--- src/rtl/shifter_right_seq.sv ---
// Multi-cycle 32-bit right shifter: one shared stage applies the 16/8/4/2/1
// shift steps on successive clocks, with logical or arithmetic fill.

module shifter_right_stage (
  input  logic [31:0] i_work,
  input  logic [2:0]  i_k,
  input  logic        i_en,
  input  logic        i_fill,
  output logic [31:0] o_work
);
  logic [31:0] w_shifted;

  always_comb begin
    w_shifted = i_work;
    case (i_k)
      3'd4:    w_shifted = {{16{i_fill}}, i_work[31:16]};
      3'd3:    w_shifted = {{8{i_fill}},  i_work[31:8]};
      3'd2:    w_shifted = {{4{i_fill}},  i_work[31:4]};
      3'd1:    w_shifted = {{2{i_fill}},  i_work[31:2]};
      3'd0:    w_shifted = {i_fill,       i_work[31:1]};
      default: w_shifted = i_work;
    endcase
    o_work = i_en ? w_shifted : i_work;
  end
endmodule

module shifter_right_seq (
  input  logic        clk,
  input  logic        reset,
  input  logic        start,
  input  logic [31:0] data,
  input  logic [31:0] control,
  input  logic        arith,
  output logic        busy,
  output logic        done,
  output logic [31:0] dataOut
);
  typedef enum logic {IDLE, SHIFT} state_t;

  state_t      r_state;
  logic [31:0] r_work;
  logic [4:0]  r_amt;
  logic        r_fill;
  logic [2:0]  r_k;
  logic        r_busy;
  logic        r_done;
  logic [31:0] r_dataOut;
  logic [31:0] w_stage;
  logic        w_en;

  // r_k only ever holds 0..4, so it always selects a valid amount bit.
  assign w_en = r_amt[r_k];

  shifter_right_stage u_stage (
    .i_work (r_work),
    .i_k    (r_k),
    .i_en   (w_en),
    .i_fill (r_fill),
    .o_work (w_stage)
  );

  always_ff @(posedge clk) begin
    if (reset) begin
      r_state   <= IDLE;
      r_work    <= '0;
      r_amt     <= '0;
      r_fill    <= 1'b0;
      r_k       <= '0;
      r_busy    <= 1'b0;
      r_done    <= 1'b0;
      r_dataOut <= '0;
    end else begin
      r_done <= 1'b0;
      case (r_state)
        IDLE: begin
          if (start) begin
            r_work  <= data;
            r_amt   <= control[4:0];
            r_fill  <= arith & data[31];
            r_k     <= 3'd4;
            r_busy  <= 1'b1;
            r_state <= SHIFT;
          end
        end
        SHIFT: begin
          r_work <= w_stage;
          if (r_k == 3'd0) begin
            r_dataOut <= w_stage;
            r_done    <= 1'b1;
            r_busy    <= 1'b0;
            r_state   <= IDLE;
          end else begin
            r_k <= r_k - 3'd1;
          end
        end
        default: r_state <= IDLE;
      endcase
    end
  end

  assign busy    = r_busy;
  assign done    = r_done;
  assign dataOut = r_dataOut;
endmodule

--- config.mk ---
export PLATFORM = ihp-sg13g2
export DESIGN_NAME = shifter_right_seq
export DESIGN_NICKNAME = d
export VERILOG_FILES = /design/src/rtl/shifter_right_seq.sv
export SDC_FILE = /design/constraint.sdc
export NUM_CORES = 1
export LEC_CHECK = 0
export CORE_AREA = 20 20 149 152
export CTS_BUF_LIST = sg13g2_buf_4 sg13g2_buf_8
export DETAILED_ROUTE_END_ITERATION = 10
export DIE_AREA = 0 0 169 172
export DONT_BUFFER_PORTS = 1
export GPL_ROUTABILITY_DRIVEN = 0
export PLACE_DENSITY = 0.79
export REMOVE_ABC_BUFFERS = 1
export SLEW_MARGIN = 20
export SYNTH_ARGS = -nofsm -noshare
export SYNTH_HDL_FRONTEND = slang
export SYNTH_SLANG_ARGS = --single-unit
--- constraint.sdc ---
create_clock -name clk -period 1.3 [get_ports clk]
set_clock_uncertainty 0.1 [all_clocks]
set_input_delay 0.065 -clock clk [delete_from_list [all_inputs] [get_ports clk]]
set_output_delay 0.065 -clock clk [all_outputs]
set_load 0.01 [all_outputs]
--- ihp-sg13g2_excerpts/config.mk ---
# Excerpt of ihp-sg13g2/config.mk
# The design's config.mk overrides what is set with ?=.
export DONT_USE_CELLS += \
sg13g2_lgcp_1 \
sg13g2_sighold \
sg13g2_slgcp_1 \
sg13g2_dfrbp_2
export MIN_ROUTING_LAYER    ?= Metal2
export MAX_ROUTING_LAYER    ?= Metal5
--- ihp-sg13g2_excerpts/tech.lef ---
# Excerpt of ihp-sg13g2/lef/sg13g2_tech.lef
LAYER Metal1
  TYPE ROUTING ;
  DIRECTION HORIZONTAL ;
  PITCH 0.42 ;
  WIDTH 0.16 ;
END Metal1
LAYER Metal2
  TYPE ROUTING ;
  DIRECTION VERTICAL ;
  PITCH 0.48 ;
  WIDTH 0.20 ;
END Metal2
LAYER Metal3
  TYPE ROUTING ;
  DIRECTION HORIZONTAL ;
  PITCH 0.42 ;
  WIDTH 0.20 ;
END Metal3
LAYER Metal4
  TYPE ROUTING ;
  DIRECTION VERTICAL ;
  PITCH 0.48 ;
  WIDTH 0.20 ;
END Metal4
LAYER Metal5
  TYPE ROUTING ;
  DIRECTION HORIZONTAL ;
  PITCH 0.42 ;
  WIDTH 0.20 ;
END Metal5
# Excerpt of ihp-sg13g2/lef/sg13g2_stdcell.lef
SITE CoreSite
  CLASS CORE ;
  SIZE 0.48 BY 3.78 ;
END CoreSite
--- ihp-sg13g2_excerpts/setRC.tcl ---
# Excerpt of ihp-sg13g2/setRC.tcl
# kohm/um and pF/um, for estimates until the routed wires are extracted.
set_layer_rc -layer Metal2 -resistance 2.53519E-03 -capacitance 1.69121E-04
set_layer_rc -layer Metal3 -resistance 1.54329E-03 -capacitance 1.82832E-04
set_layer_rc -layer Metal4 -resistance 6.31424E-04 -capacitance 1.66454E-04
set_layer_rc -layer Metal5 -resistance 6.84051E-04 -capacitance 8.57431E-05
set_wire_rc -signal -resistance 2.07259E-03 -capacitance 1.73072E-04
set_wire_rc -clock -resistance 2.48603E-03 -capacitance 1.44812E-04
--- ihp-sg13g2_excerpts/cells.lib ---
/* Excerpt of the cell library that the flow read, with its values unchanged. Cells: for some kinds
   of gate, the type with the most total area after synthesis (run 1). It also covers part of the
   worst setup path after layout (run 1). Delay tables are given for some arcs of that path, cut to
   the rows and columns near its slews and loads. Of an arc's conditions, only those that set its
   delay on the path are kept. Further tables are examples, with their first few index points only.
   Other cells, attributes and tables are omitted. */
/* ihp-sg13g2/lib/sg13g2_stdcell_typ_1p20V_25C.lib */
library (sg13g2_stdcell_typ_1p20V_25C) {
  delay_model : table_lookup;
  capacitive_load_unit (1,pf);
  leakage_power_unit : "1pW";
  time_unit : "1ns";
  voltage_unit : "1V";
  nom_temperature : 25;
  nom_voltage : 1.2;
  operating_conditions (sg13g2_stdcell_typ_1p20V_25C) {
    process : 1;
    temperature : 25;
    voltage : 1.2;
  }
  lu_table_template (TIMING_DELAY_7x7ds1) {
    variable_1 : input_net_transition;
    variable_2 : total_output_net_capacitance;
  }
  power_lut_template (passive_POWER_7x1ds1) {
    variable_1 : input_transition_time;
  }
  cell (sg13g2_a21oi_1) {
    area : 9.072;
    cell_leakage_power : 114.477;
    pin (Y) {
      direction : "output";
      function : "!((A1*A2)+B1)";
    }
    pin (A1) {
      direction : "input";
      capacitance : 0.00301392;
      rise_capacitance : 0.00298592;
      fall_capacitance : 0.00304192;
    }
    pin (A2) {
      direction : "input";
      capacitance : 0.00304949;
      rise_capacitance : 0.00309582;
      fall_capacitance : 0.00300316;
    }
    pin (B1) {
      direction : "input";
      capacitance : 0.00287829;
      rise_capacitance : 0.0029488;
      fall_capacitance : 0.00280779;
    }
  }
  cell (sg13g2_a22oi_1) {
    area : 10.8486;
    pin (Y) {
      direction : "output";
      function : "!((A1*A2)+(B1*B2))";
      timing () {
        related_pin : "A1";
        timing_sense : negative_unate;
        timing_type : combinational;
        when : "(A2 * B1)";
        cell_fall (TIMING_DELAY_7x7ds1) {
          index_1 ("0.0186, 0.0966, 0.174");
          index_2 ("0.001, 0.0234");
          values ( \
            "0.0444888, 0.13967", \
            "0.0760862, 0.181709", \
            "0.0964667, 0.219119" \
          );
        }
      }
    }
    pin (A1) {
      direction : "input";
      capacitance : 0.00310361;
      rise_capacitance : 0.00308057;
      fall_capacitance : 0.00312665;
    }
    pin (A2) {
      direction : "input";
      capacitance : 0.00309569;
      rise_capacitance : 0.00314706;
      fall_capacitance : 0.00304433;
    }
    pin (B1) {
      direction : "input";
      capacitance : 0.00303787;
      rise_capacitance : 0.00317505;
      fall_capacitance : 0.0029007;
    }
    pin (B2) {
      direction : "input";
      capacitance : 0.00301539;
      rise_capacitance : 0.00307879;
      fall_capacitance : 0.002952;
    }
  }
  cell (sg13g2_buf_1) {
    area : 7.2576;
    pin (X) {
      direction : "output";
      function : "A";
      timing () {
        related_pin : "A";
        timing_sense : positive_unate;
        timing_type : combinational;
        cell_rise (TIMING_DELAY_7x7ds1) {
          index_1 ("0.0186, 0.0966, 0.174, 0.3294");
          index_2 ("0.001, 0.0234");
          values ( \
            "0.0497009, 0.115315", \
            "0.0829743, 0.149228", \
            "0.103788, 0.170779", \
            "0.132908, 0.202704" \
          );
        }
      }
    }
    pin (A) {
      direction : "input";
      capacitance : 0.00226339;
      rise_capacitance : 0.00229273;
      fall_capacitance : 0.00223405;
    }
  }
  cell (sg13g2_buf_8) {
    area : 23.5872;
    pin (X) {
      direction : "output";
      function : "A";
      timing () {
        related_pin : "A";
        timing_sense : positive_unate;
        timing_type : combinational;
        cell_fall (TIMING_DELAY_7x7ds1) {
          index_1 ("0.0186, 0.0966, 0.174");
          index_2 ("0.001, 0.1872");
          values ( \
            "0.0630408, 0.128584", \
            "0.100198, 0.166951", \
            "0.124937, 0.193854" \
          );
        }
      }
    }
    pin (A) {
      direction : "input";
      capacitance : 0.00856578;
      rise_capacitance : 0.00870885;
      fall_capacitance : 0.00842272;
    }
  }
  cell (sg13g2_dfrbpq_1) {
    area : 48.9888;
    cell_leakage_power : 510.516;
    pin (Q) {
      direction : "output";
      function : "IQ";
    }
    pin (CLK) {
      direction : "input";
      capacitance : 0.00276968;
      rise_capacitance : 0.00296935;
      fall_capacitance : 0.00253673;
      internal_power () {
        rise_power (passive_POWER_7x1ds1) {
          index_1 ("0.0186, 0.0966, 0.174");
          values ( \
            "0.0110468, 0.0106605, 0.0106869" \
          );
        }
      }
    }
    pin (D) {
      direction : "input";
      capacitance : 0.00141962;
      rise_capacitance : 0.00140953;
      fall_capacitance : 0.00142972;
    }
    pin (RESET_B) {
      direction : "input";
      capacitance : 0.00508666;
      rise_capacitance : 0.00509659;
      fall_capacitance : 0.00507838;
    }
    ff (IQ,IQN) {
      clear : "RESET_B'";
      clocked_on : "CLK";
      next_state : "D";
    }
  }
  cell (sg13g2_dfrbpq_2) {
    area : 50.8032;
    pin (Q) {
      direction : "output";
      function : "IQ";
      timing () {
        related_pin : "CLK";
        timing_sense : non_unate;
        timing_type : rising_edge;
        cell_fall (TIMING_DELAY_7x7ds1) {
          index_1 ("0.0186, 0.0966");
          index_2 ("0.001, 0.0468, 0.078");
          values ( \
            "0.166796, 0.229169, 0.264228", \
            "0.204373, 0.266674, 0.301771" \
          );
        }
      }
    }
    pin (CLK) {
      direction : "input";
      capacitance : 0.00277906;
      rise_capacitance : 0.00297907;
      fall_capacitance : 0.00254571;
    }
    pin (D) {
      direction : "input";
      capacitance : 0.00142328;
      rise_capacitance : 0.00141333;
      fall_capacitance : 0.00143324;
    }
    pin (RESET_B) {
      direction : "input";
      capacitance : 0.00513072;
      rise_capacitance : 0.00514108;
      fall_capacitance : 0.00512209;
    }
    ff (IQ,IQN) {
      clear : "RESET_B'";
      clocked_on : "CLK";
      next_state : "D";
    }
  }
  cell (sg13g2_mux2_1) {
    area : 18.144;
    cell_leakage_power : 246.339;
    pin (X) {
      direction : "output";
      function : "(!S*A0)+(S*A1)";
      timing () {
        related_pin : "A1";
        timing_sense : positive_unate;
        timing_type : combinational;
        cell_fall (TIMING_DELAY_7x7ds1) {
          index_1 ("0.0186, 0.0966, 0.174");
          index_2 ("0.001, 0.0234");
          values ( \
            "0.0969935, 0.171768", \
            "0.128675, 0.204437", \
            "0.152699, 0.230586" \
          );
        }
      }
    }
    pin (A0) {
      direction : "input";
      capacitance : 0.00278055;
      rise_capacitance : 0.00282301;
      fall_capacitance : 0.00273808;
    }
    pin (A1) {
      direction : "input";
      capacitance : 0.00288461;
      rise_capacitance : 0.0029269;
      fall_capacitance : 0.00284232;
    }
    pin (S) {
      direction : "input";
      capacitance : 0.00505031;
      rise_capacitance : 0.00509659;
      fall_capacitance : 0.00500403;
    }
  }
  cell (sg13g2_nand2_1) {
    area : 7.2576;
    cell_leakage_power : 81.2456;
    pin (Y) {
      direction : "output";
      function : "!(A*B)";
    }
    pin (A) {
      direction : "input";
      capacitance : 0.00288593;
      rise_capacitance : 0.00292764;
      fall_capacitance : 0.00284422;
    }
    pin (B) {
      direction : "input";
      capacitance : 0.00297812;
      rise_capacitance : 0.00309603;
      fall_capacitance : 0.0028602;
    }
  }
  cell (sg13g2_nor2b_1) {
    area : 9.072;
    pin (Y) {
      direction : "output";
      function : "!(A+!B_N)";
      timing () {
        related_pin : "A";
        timing_sense : negative_unate;
        timing_type : combinational;
        cell_rise (TIMING_DELAY_7x7ds1) {
          index_1 ("0.0186, 0.0966");
          index_2 ("0.001, 0.0234");
          values ( \
            "0.035322, 0.168088", \
            "0.0582541, 0.20336" \
          );
        }
      }
    }
    pin (A) {
      direction : "input";
      capacitance : 0.00292348;
      rise_capacitance : 0.00299738;
      fall_capacitance : 0.00284958;
    }
    pin (B_N) {
      direction : "input";
      capacitance : 0.00226593;
      rise_capacitance : 0.00229613;
      fall_capacitance : 0.00223574;
    }
  }
  cell (sg13g2_o21ai_1) {
    area : 9.072;
    cell_leakage_power : 126.64;
    pin (Y) {
      direction : "output";
      function : "!((A1+A2)*B1)";
      timing () {
        related_pin : "A2";
        timing_sense : negative_unate;
        timing_type : combinational;
        cell_rise (TIMING_DELAY_7x7ds1) {
          index_1 ("0.0186, 0.0966, 0.174");
          index_2 ("0.001, 0.0234");
          values ( \
            "0.0584838, 0.216364", \
            "0.0878974, 0.251992", \
            "0.108542, 0.286795" \
          );
        }
      }
    }
    pin (A1) {
      direction : "input";
      capacitance : 0.00337155;
      rise_capacitance : 0.00346418;
      fall_capacitance : 0.00327892;
    }
    pin (A2) {
      direction : "input";
      capacitance : 0.0033406;
      rise_capacitance : 0.00352754;
      fall_capacitance : 0.00315366;
    }
    pin (B1) {
      direction : "input";
      capacitance : 0.00320963;
      rise_capacitance : 0.00329962;
      fall_capacitance : 0.00311964;
    }
  }
}
The excerpt's cells in the synthesized netlist (run 1).
Cells by type: dfrbpq_1 (count 76, area of all instances 3723.1 µm²); o21ai_1 (count 115, area of all instances 1043.3 µm²); nand2_1 (count 105, area of all instances 762.0 µm²); mux2_1 (count 34, area of all instances 616.9 µm²); a21oi_1 (count 67, area of all instances 607.8 µm²); buf_1 (count 45, area of all instances 326.6 µm²); a22oi_1 (count 26, area of all instances 282.1 µm²); nor2b_1 (count 11, area of all instances 99.8 µm²); buf_8 (count 4, area of all instances 94.3 µm²); types not in the excerpt (19) (count 160, area of all instances 1551.3 µm²); all cells (count 643, area of all instances 9107.3 µm²).

Worst setup path after layout (run 1), arc by arc. With extracted wires. A load is pins plus wire; the timer also models wire resistance, so a delay can differ from the table's value at that load.

Kind: register to register. Launch clock arrival: 0.3320 ns.

Arcs: dfrbpq_2 (pins CLK to Q, edges rise to fall, input wire delay 0.0000 ns, input slew 0.0330 ns, load 0.0184 pF, cell delay 0.1972 ns, output arrival 0.5292 ns); buf_8 (pins A to X, edges fall to fall, input wire delay 0.0002 ns, input slew 0.0408 ns, load 0.0300 pF, cell delay 0.0838 ns, output arrival 0.6132 ns); nor2b_1 (pins A to Y, edges fall to rise, input wire delay 0.0005 ns, input slew 0.0268 ns, load 0.0141 pF, cell delay 0.1158 ns, output arrival 0.7295 ns); buf_1 (pins A to X, edges rise to rise, input wire delay 0.0002 ns, input slew 0.1307 ns, load 0.0160 pF, cell delay 0.1366 ns, output arrival 0.8662 ns); buf_2 (pins A to X, edges rise to rise, input wire delay 0.0003 ns, input slew 0.0747 ns, load 0.0246 pF, cell delay 0.1193 ns, output arrival 0.9858 ns); buf_1 (pins A to X, edges rise to rise, input wire delay 0.0004 ns, input slew 0.0608 ns, load 0.0129 pF, cell delay 0.1028 ns, output arrival 1.0890 ns); a22oi_1 (pins A1 to Y, edges rise to fall, input wire delay 0.0001 ns, input slew 0.0614 ns, load 0.0111 pF, cell delay 0.1075 ns, output arrival 1.1965 ns); mux2_1 (pins A1 to X, edges fall to fall, input wire delay 0.0002 ns, input slew 0.0934 ns, load 0.0114 pF, cell delay 0.1625 ns, output arrival 1.3592 ns); o21ai_1 (pins A2 to Y, edges fall to rise, input wire delay 0.0001 ns, input slew 0.0590 ns, load 0.0035 pF, cell delay 0.0915 ns, output arrival 1.4508 ns).

Arrival time: 1.4508 ns. Required time: 1.3964 ns. Path slack: -0.0544 ns.

==> run_results.csv, run 1 <==
group,metric,value,unit
clock_tree,clockBufferDepth,2,
critical_path,crit_path_max_incr_delay,200,ps
pwr,p_leak,366.7,nW
drt,drc,0,
final_layout,multiInputGateArea,4676,µm²
sta,drv_fanout,1,
die,die_x,169,µm
final_layout,drive_gt1_share,12.61,%
logic_synthesis,synthTopCellsByArea,"dfrbpq_1 41%, o21ai_1 11%, nand2_1 8.4%, mux2_1 6.8%, a21oi_1 6.7%",
sta,setup_viol,35,
critical_path,cp_common_cell,"buf_1",
critical_path,path_max_fanout,5,
worst_hold_path,hp-class,"input pin to flip-flop",
clock_tree,clk_pin_slew,40,ps
final_layout,postLayoutCellArea,12390,µm²
critical_path,worstPathCellList,"buf_8, nor2b_1, buf_1, buf_2, buf_1, a22oi_1, mux2_1, o21ai_1",
global_routing,grt_pass1_vias,5207,
worst_hold_path,whs_path_depth,4,
logic_synthesis,yosys_warnings,1,
sta,setup_ws,-54.41,ps
sta,relSlewSlack,89.98,%
final_layout,num_antenna_cells,0,
clock_tree,root_buffer,"buf_4",
pwr,total_power,6.249,mW
logic_synthesis,post-synth-top-count-cell,"o21ai_1",
final_layout,area_growth_syn_to_layout,36.02,%
die,core_area,16530,µm²
sta,fin_crit_sh,104.2,%
critical_path,worstPathRequired,1400,ps
sta,fin_hold_ws,-13.35,ps
run_status,violations,"hold timing, fanout limit, setup timing",
logic_synthesis,synth.avg_cell_area,14.17,µm²
drt,first_pass_iters,5,
logic_synthesis,yosys.cell_types.count,28,
clock_tree,htree_levels,4,
final_layout,regArea,3729,µm²
critical_path,setup.worst_path.end_class,"flip-flop",
logic_synthesis,synth_flop_cell,"dfrbpq_1",
global_routing,grt_pass1_wl,34.32,mm
logic_synthesis,yosysTopAreaCellShare,40.88,%
die,die_y,172,µm
clock_tree,clkLatencyLatePin,340,ps
sta,maxSlewViolCount,0,
clock_tree,clkSinkCount,76,
logic_synthesis,yosysTopAreaCell,"dfrbpq_1",
drt,wl,23.10,mm
clock_tree,cts_tree,"built",
sta,tightestPinTransition,251.2,ps
logic_synthesis,netlist_area,9108,µm²
drt,first_iter_violations,415,
global_routing,grt_usage,10.25,%
drt,viasPerCell,6.299,
sta,rsz0062_at_grt,"true",
logic_synthesis,synth_commonest_cells,"115 x o21ai_1, 105 x nand2_1, 76 x dfrbpq_1",
die,n_tap_cell,0,
critical_path,reg2reg_depth,8,
critical_path,cp_slowest_cell,"dfrbpq_2",
drt,routedLengthmetal2,12.40,mm
flow_run,drv_cap,0,
sta,finalHoldViolations,2,
placement,place_area,10160,µm²
logic_synthesis,synth_cells,643,
die,initial_core_util,55.09,%
logic_synthesis,ys_seq_area_share,40.88,%
critical_path,arrival,1450,ps
drt,final_antenna_net_count,0,
pwr,power_density,504.4,nW/µm²
placement,port_buffers,0,
die,io_pins,102,
drt,vias,5493,
final_layout,num-fill-cells,709,
sta,layout_min_cycle_time,1354,ps
global_routing,grt_overflow,0,
pwr,irDropWorstVdd,0.01355,V
critical_path,crit_type,"flip-flop to flip-flop",
logic_synthesis,ys_ff_latch,76,
global_routing,grt_max_degree,49,
drt,wl_per_cell,26.49,µm
run_status,status,"complete, but fails checks",
final_layout,finalNetCount,938,
die,die_area,29070,µm²
drt,wl_metal3,9.073,mm
drt,wl_metal4,1.614,mm
die,rows,34,
global_routing,grt_antenna_before_repair,0,
clock_tree,cts_buffers,17,
placement,dpl.hpwl,15.66,mm
critical_path,cp-start-kind,"flip-flop",
sta,fmax,738.3,MHz
power breakdown:
group          switching (mW)  total, mW  internal (mW)
clock network           0.656       1.59          0.936
registers               0.115       3.48           3.36
logic                   0.559       1.18          0.621
worst paths after layout:
path | from | end | slack [ps]
max | r_k[2] | dataOut[10] | -50
min | start | r_work[28] | -10
max reg2reg | r_k[2] | dataOut[10] | -50
min reg2reg | r_amt[2] | r_amt[2] | 210
per-layer routing:
metal / vias to the layer above / share of wire (%) / global-route usage, %
Metal1: 2663 / - / -
Metal4: 2 / 7.0 / 0.3873
Metal3: 280 / 39 / 14.18
Metal2: 2548 / 54 / 28.42
Metal5: - / 0.052 / 0
registers in the layout (all words and copies together) (netlist names):
name and cells:
r_k 3, r_amt 5, r_fill 1, r_work 32
r_state 1, busy 1, done 1, dataOut 32
layout make-up:
| class | instances | area share, % |
|---|---|---|
| Clock inverter | 4 | 0.1757 |
| Timing Repair Buffer | 201 | 22.96 |
| Multi-Input combinational cell | 467 | 37.74 |
| Tie cell | 76 | 4.452 |
| Sequential cell | 76 | 30.10 |
| Clock buffer | 17 | 3.163 |
| Inverter | 31 | 1.406 |
logic make-up after synthesis:
logic type / share of synthesized area, %
AND/OR/NAND/NOR: 19.17
other: 0.07969
multiplexers: 7.192
AO/OA/AOI/OAI: 23.82
flip-flops: 40.88
buffers and inverters: 8.865
critical path: cells and delay by family, from the launching register on:
family                 cells  cell delay [ps]
AND/OR/NAND/NOR            1              120
buffers and inverters      4              440
AO/OA/AOI/OAI              2              200
multiplexers               1              160
flip-flops                 1              200
through the flow:
stage               setup slack, ps  setup TNS [ps]  util (%)  std cells
floorplan                     -1358          -86710         -        650
global placement             -7.934          -7.934     61.45        751
detailed placement           -72.30           -1422     61.45        751
CTS                          -30.85          -134.9     73.23        864
global route                 -137.7           -4366     74.93        872
finish                       -54.41          -582.1     74.93        872
layout by cell type (no fill, tap or decap):
| master | n |
|---|---|
| a21o_1 | 6 |
| a21oi_1 | 52 |
| a21oi_2 | 15 |
| a221oi_1 | 11 |
| a22oi_1 | 26 |
| and2_1 | 4 |
| and2_2 | 1 |
| and3_1 | 2 |
| buf_1 | 51 |
| buf_16 | 2 |
| buf_2 | 27 |
| buf_4 | 9 |
| buf_8 | 41 |
| dfrbpq_1 | 73 |
| dfrbpq_2 | 3 |
| dlygate4sd2_1 | 2 |
| dlygate4sd3_1 | 86 |
| inv_1 | 32 |
| inv_2 | 3 |
| mux2_1 | 33 |
| mux2_2 | 1 |
| mux4_1 | 1 |
| nand2_1 | 105 |
| nand2_2 | 2 |
| nand2b_1 | 27 |
| nand2b_2 | 1 |
| nand3_1 | 18 |
| nand3b_1 | 17 |
| nand4_1 | 2 |
| nor2_1 | 8 |
| nor2_2 | 4 |
| nor2b_1 | 10 |
| nor2b_2 | 1 |
| nor3_1 | 1 |
| o21ai_1 | 115 |
| or2_1 | 4 |
| tiehi | 76 |
what timing repair did:
item	in CTS	in global routing
endpoints found under the setup margin	53	67
pin swaps	6	20
setup buffers	4	7
gates resized for setup	15	43
hold endpoints to repair	71	4
hold buffers	89	1
No activity file was read; power rests on OpenSTA's default activity.
==> inputs of run 2 (changes only) <==
HOLD_SLACK_MARGIN = 0.02   (was not set)
PLACE_DENSITY = 0.76   (was 0.79)
clock period = 1.6 ns   (was 1.3 ns; I/O delays follow)
==> run_results.csv, run 2 (synthesized netlist as in run 1, its figures left out) <==
group,metric,value,unit
run_status,status,"complete, but fails checks",
run_status,violations,"fanout limit",
critical_path,cp-start-kind,"flip-flop",
global_routing,grt_antenna_before_repair,0,
critical_path,worstPathCellList,"buf_1, nor2b_1, buf_2, nand2_1, a21oi_1, dlygate4sd3_1",
drt,viasPerCell,6.321,
pwr,intPower,3.915,mW
pwr,power_switching,1.049,mW
pwr,seqPwrFrac,56.9,%
global_routing,grt_usage,10.33,%
final_layout,stdcell_count,844,
final_layout,layout_common_cells,"115 x o21ai_1, 105 x nand2_1, 96 x dlygate4sd3_1, 76 x dfrbpq_1, 76 x tiehi",
clock_tree,clkLatencyLatePin,340,ps
placement,dpl.hpwl,15.22,mm
critical_path,arrival,1660,ps
die,initial_core_util,55.09,%
global_routing,grt_pass1_wl,34.18,mm
drt,first_iter_violations,376,
sta,relSlewSlack,90.97,%
critical_path,crit_path_max_incr_delay,390,ps
sta,tightestPinTransition,226.5,ps
final_layout,postLayoutCellArea,11660,µm²
drt,final_antenna_net_count,0,
final_layout,area_growth_syn_to_layout,27.99,%
global_routing,use_metal4,0.4842,%
clock_tree,clockBufferDepth,2,
sta,maxSlewViolCount,0,
worst_hold_path,hp-class,"input pin to flip-flop",
critical_path,path_delay_family,"buffers and inverters",
drt,wl,22.17,mm
final_layout,final_util,70.51,%
clock_tree,cts_buffers,17,
final_layout,num_antenna_cells,0,
global_routing,grt_util_metal2,28.70,%
clock_tree,clk_pin_slew,40,ps
sta,rsz0062_at_grt,"true",
global_routing,grt_overflow,0,
die,io_pins,102,
final_layout,finalNetCount,910,
sta,setup_viol,0,
critical_path,critPathBufInv,3,
pwr,p_clk_share,26.2,%
sta,drv_fanout,1,
pwr,p_sw_share,21.13,%
sta,finalHoldViolations,0,
pwr,power_frac_comb,17.0,%
critical_path,path_max_fanout,8,
critical_path,cp_slowest_cell,"dlygate4sd3_1",
drt,drc,0,
sta,layout_min_cycle_time,1536,ps
sta,fin_hold_ws,9.361,ps
die,core_area,16530,µm²
final_layout,drive_gt1_share,5.806,%
pwr,p_leak,388.6,nW
die,die_y,172,µm
pwr,irDropWorstVdd,0.004304,V
global_routing,grt_pass1_vias,5234,
critical_path,setup.worst_path.end_class,"flip-flop",
sta,fmax,650.9,MHz
sta,fin_crit_sh,96.02,%
final_layout,num-fill-cells,773,
global_routing,metal3_usage,14.18,%
global_routing,grt_max_degree,55,
die,die_area,29070,µm²
final_layout,mostFrequentLayoutCell,"o21ai_1",
drt,wl_per_cell,26.27,µm
drt,first_pass_iters,5,
clock_tree,root_buffer,"buf_4",
placement,place_area,9618,µm²
clock_tree,clkSinkCount,76,
flow_run,drv_cap,0,
die,die_x,169,µm
critical_path,crit_type,"flip-flop to flip-flop",
global_routing,grt.busiest_layer,"Metal2",
clock_tree,htree_levels,4,
drt,vias,5335,
placement,port_buffers,0,
clock_tree,cts_tree,"built",
die,rows,34,
critical_path,worstPathRequired,1720,ps
die,n_tap_cell,0,
pwr,power_density,425.8,nW/µm²
placement,dp_cells,723,
==> run 2: cell count changes in the layout (fill, tap and decap cells not counted), sizes merged <==
| cell | delta |
|---|---|
| dlygate4sd3 | +10 |
| buf | -36 |
| dlygate4sd2 | -2 |
==> run 2: repair_timing <==
action	CTS	global route
resized for setup	0	12
hold buffers	95	1
setup buffers	0	1
setup endpoints to repair	0	33
hold endpoints to repair	51	2
==> run 2: final cells by class <==
class	instances	area, µm²	area share, %
multi-input cells	467	4581	39.30
flip-flops and latches	76	3723	31.94
repair buffers	173	2217	19.02
tie cells	76	551.6	4.732
clock buffers	17	391.9	3.362
inverters	31	170.6	1.463
clock inverters	4	21.77	0.1868
==> run 2: stage by stage <==
| step | setup slack (ps) | setup TNS, ps | power [mW] |
|---|---|---|---|
| 3_5_place_dp | 50.99 | 0 | 3.468 |
| 6_report | 63.68 | 0 | 4.964 |
| 3_3_place_gp | 111.8 | 0 | 3.446 |
| 2_1_floorplan | -1058 | -64730 | 3.267 |
| 5_1_grt | -5.911 | -5.911 | 5.134 |
| 4_1_cts | 49.15 | 0 | 4.936 |
==> run 2: worst paths after layout <==
kind	startpoint	end	slack (ps)	depth (start not counted)
max	r_state	r_amt[4]	60	6
min	start	r_work[28]	9	4
min reg2reg	r_amt[2]	r_amt[2]	210	2
max reg2reg	r_state	r_amt[4]	60	6
==> run 2: power groups by stage <==
stage	Combinational, mW	Clock, mW	Sequential, mW
4_1_cts	0.800	1.31	2.82
6_report	0.842	1.30	2.82
3_3_place_gp	0.598	0	2.85
2_1_floorplan	0.422	0	2.85
5_1_grt	0.912	1.39	2.83
3_5_place_dp	0.617	0	2.85
==> run 2: worst register-to-register path: stages (launching register included) <==
cell and delay (ps):
dfrbpq_1 260, buf_1 170, nor2b_1 180, buf_2 180
nand2_1 70, a21oi_1 70, dlygate4sd3_1 390
==> run 2: layer usage <==
| metal | wire [µm] | up-vias |
|---|---|---|
| Metal1 | - | 2592 |
| Metal2 | 11830 | 2465 |
| Metal3 | 8916 | 272 |
| Metal4 | 1398 | 6 |
| Metal5 | 21 | - |
==> inputs of run 3 (changes only) <==
REMOVE_ABC_BUFFERS = not set   (was 1)
==> run_results.csv, run 3 (synthesized netlist as in run 1, its figures left out) <==
group,metric,value,unit
run_status,status,"complete, but fails checks",
run_status,violations,"fanout limit",
sta,finalSetupTns,0,ps
drt,vias,5485,
placement,port_buffers,0,
critical_path,reg2reg_from,"r_k[0]",
critical_path,cp-start-kind,"flip-flop",
critical_path,rrSetupSlack,60,ps
final_layout,drive_gt1_share,4.424,%
global_routing,grt_overflow,0,
clock_tree,cts_tree,"built",
final_layout,num_antenna_cells,0,
final_layout,layout_common_cells,"115 x o21ai_1, 105 x nand2_1, 102 x dlygate4sd3_1, 76 x tiehi, 75 x dfrbpq_1",
drt,first_iter_violations,398,
sta,maxSlewViolCount,0,
clock_tree,clockBufferDepth,2,
final_layout,mostFrequentLayoutCell,"o21ai_1",
critical_path,reg2reg_to,"r_work[25]",
sta,setup_ws,62.86,ps
worst_hold_path,whs_path_depth,3,
critical_path,cp_slowest_cell,"dfrbpq_1",
pwr,power_switching,1.065,mW
critical_path,worstPathCellList,"mux2_1, a22oi_1, nand2_2, buf_8, buf_1, buf_2, buf_1, o21ai_1, o21ai_1",
sta,relSlewSlack,87.51,%
clock_tree,root_buffer,"buf_4",
drt,final_antenna_net_count,0,
worst_hold_path,holdCritStartpoint,"arith",
die,n_tap_cell,0,
critical_path,crit_path_max_incr_delay,240,ps
flow_run,drv_cap,0,
sta,layout_min_cycle_time,1537,ps
die,io_pins,102,
global_routing,grt_max_degree,57,
final_layout,area_growth_syn_to_layout,29.92,%
critical_path,crit_type,"flip-flop to flip-flop",
clock_tree,htree_levels,4,
global_routing,grt_pass1_wl,34.92,mm
die,core_area,16530,µm²
pwr,power_frac_comb,17.3,%
global_routing,grt_antenna_before_repair,0,
final_layout,finalNetCount,925,
drt,first_pass_iters,5,
sta,setup_viol,0,
clock_tree,clkLatencyLatePin,350,ps
global_routing,grt_usage,10.43,%
pwr,intPower,3.935,mW
global_routing,grt_pass1_vias,5257,
sta,fmax,650.6,MHz
clock_tree,clk_pin_slew,30,ps
drt,wl_per_cell,26.35,µm
pwr,p_sw_share,21.29,%
critical_path,setup.worst_path.end_class,"flip-flop",
sta,finalHoldViolations,0,
sta,tightestPinTransition,313.3,ps
drt,drc,0,
critical_path,critPathLaunch,"r_k[0]",
drt,viasPerCell,6.385,
critical_path,path_max_fanout,8,
die,die_area,29070,µm²
sta,drv_fanout,1,
placement,dpl.hpwl,15.25,mm
clock_tree,clkSinkCount,76,
die,die_y,172,µm
placement,dp_slack,54.04,ps
pwr,power_density,422.6,nW/µm²
drt,wl,22.64,mm
die,die_x,169,µm
critical_path,worstPathRequired,1710,ps
pwr,p_leak,382.7,nW
worst_hold_path,hp-class,"input pin to flip-flop",
pwr,p_clk_share,26.1,%
pwr,seqPwrFrac,56.5,%
worst_hold_path,min_to,"r_fill",
pwr,irDropWorstVdd,0.007543,V
die,rows,34,
sta,fin_crit_sh,96.07,%
clock_tree,cts_buffers,17,
die,initial_core_util,55.09,%
critical_path,arrival,1650,ps
critical_path,reg2reg_depth,9,
[run 3: cell types whose count changed in the layout (fill, tap and decap cells not counted), moves of 3 or more]
cell	delta
buf_1	+18
buf_2	-11
buf_8	+3
dlygate4sd3_1	+6
[run 3: per-layer routing]
layer / GRT usage (%) / vias to the layer above / routed length (µm)
Metal5: 0 / - / 0
Metal4: 0.2905 / 0 / 1682
Metal3: 14.80 / 334 / 9350
Metal2: 28.50 / 2520 / 11600
Metal1: - / 2631 / -
[run 3: through the flow]
step           instance area, µm²  cells  hold WS [ps]  power, mW  utilization, %
2_1_floorplan                9653    718         85.39      3.327               -
3_3_place_gp                 9702    731         41.06      3.465           58.68
3_5_place_dp                 9709    732         42.63      3.485           58.72
4_1_cts                     11790    855         121.8      4.971           71.30
5_1_grt                     11830    859         109.2      5.165           71.58
6_report                    11830    859         128.2      5.000           71.58
[run 3: how the worst max path moves through the flow]
stage / to / slack (ps)
after detailed placement: r_work[25] / 50
after floorplan: dataOut[10] / 320
final: r_work[25] / 60
after CTS: r_work[25] / 40
after global routing: dataOut[2] / -10
after global placement: r_work[17] / 120
[run 3: power by group through the flow]
stage	logic (mW)	registers, mW	clock network, mW
global route	0.934	2.84	1.39
global placement	0.614	2.85	0
detailed placement	0.633	2.85	0
CTS	0.827	2.83	1.32
finish	0.867	2.83	1.31
floorplan	0.530	2.80	0
[run 3: what timing repair did]
action / CTS / global route
gates resized for setup: 0 / 7
endpoints found under the setup margin: 0 / 30
hold buffers: 102 / 0
endpoints found under the hold margin: 57 / 0
setup buffers: 0 / 2
[run 3: critical path: cells and delay by family, from the launching register on]
| family | cells | cell delay [ps] |
|---|---|---|
| DFF | 1 | 240 |
| AOI/OAI and AO/OA | 3 | 350 |
| buffers and inverters | 4 | 390 |
| muxes | 1 | 190 |
| and+or+nand+nor | 1 | 130 |
[run 3: area by class of cell]
type	instances	area, µm²
fillers	739	4699
multi-input cells	467	4570
flip-flops and latches	76	3725
repair buffers	188	2402
tie cells	76	551.6
clock buffers	17	391.9
inverters	31	170.6
clock inverters	4	21.77
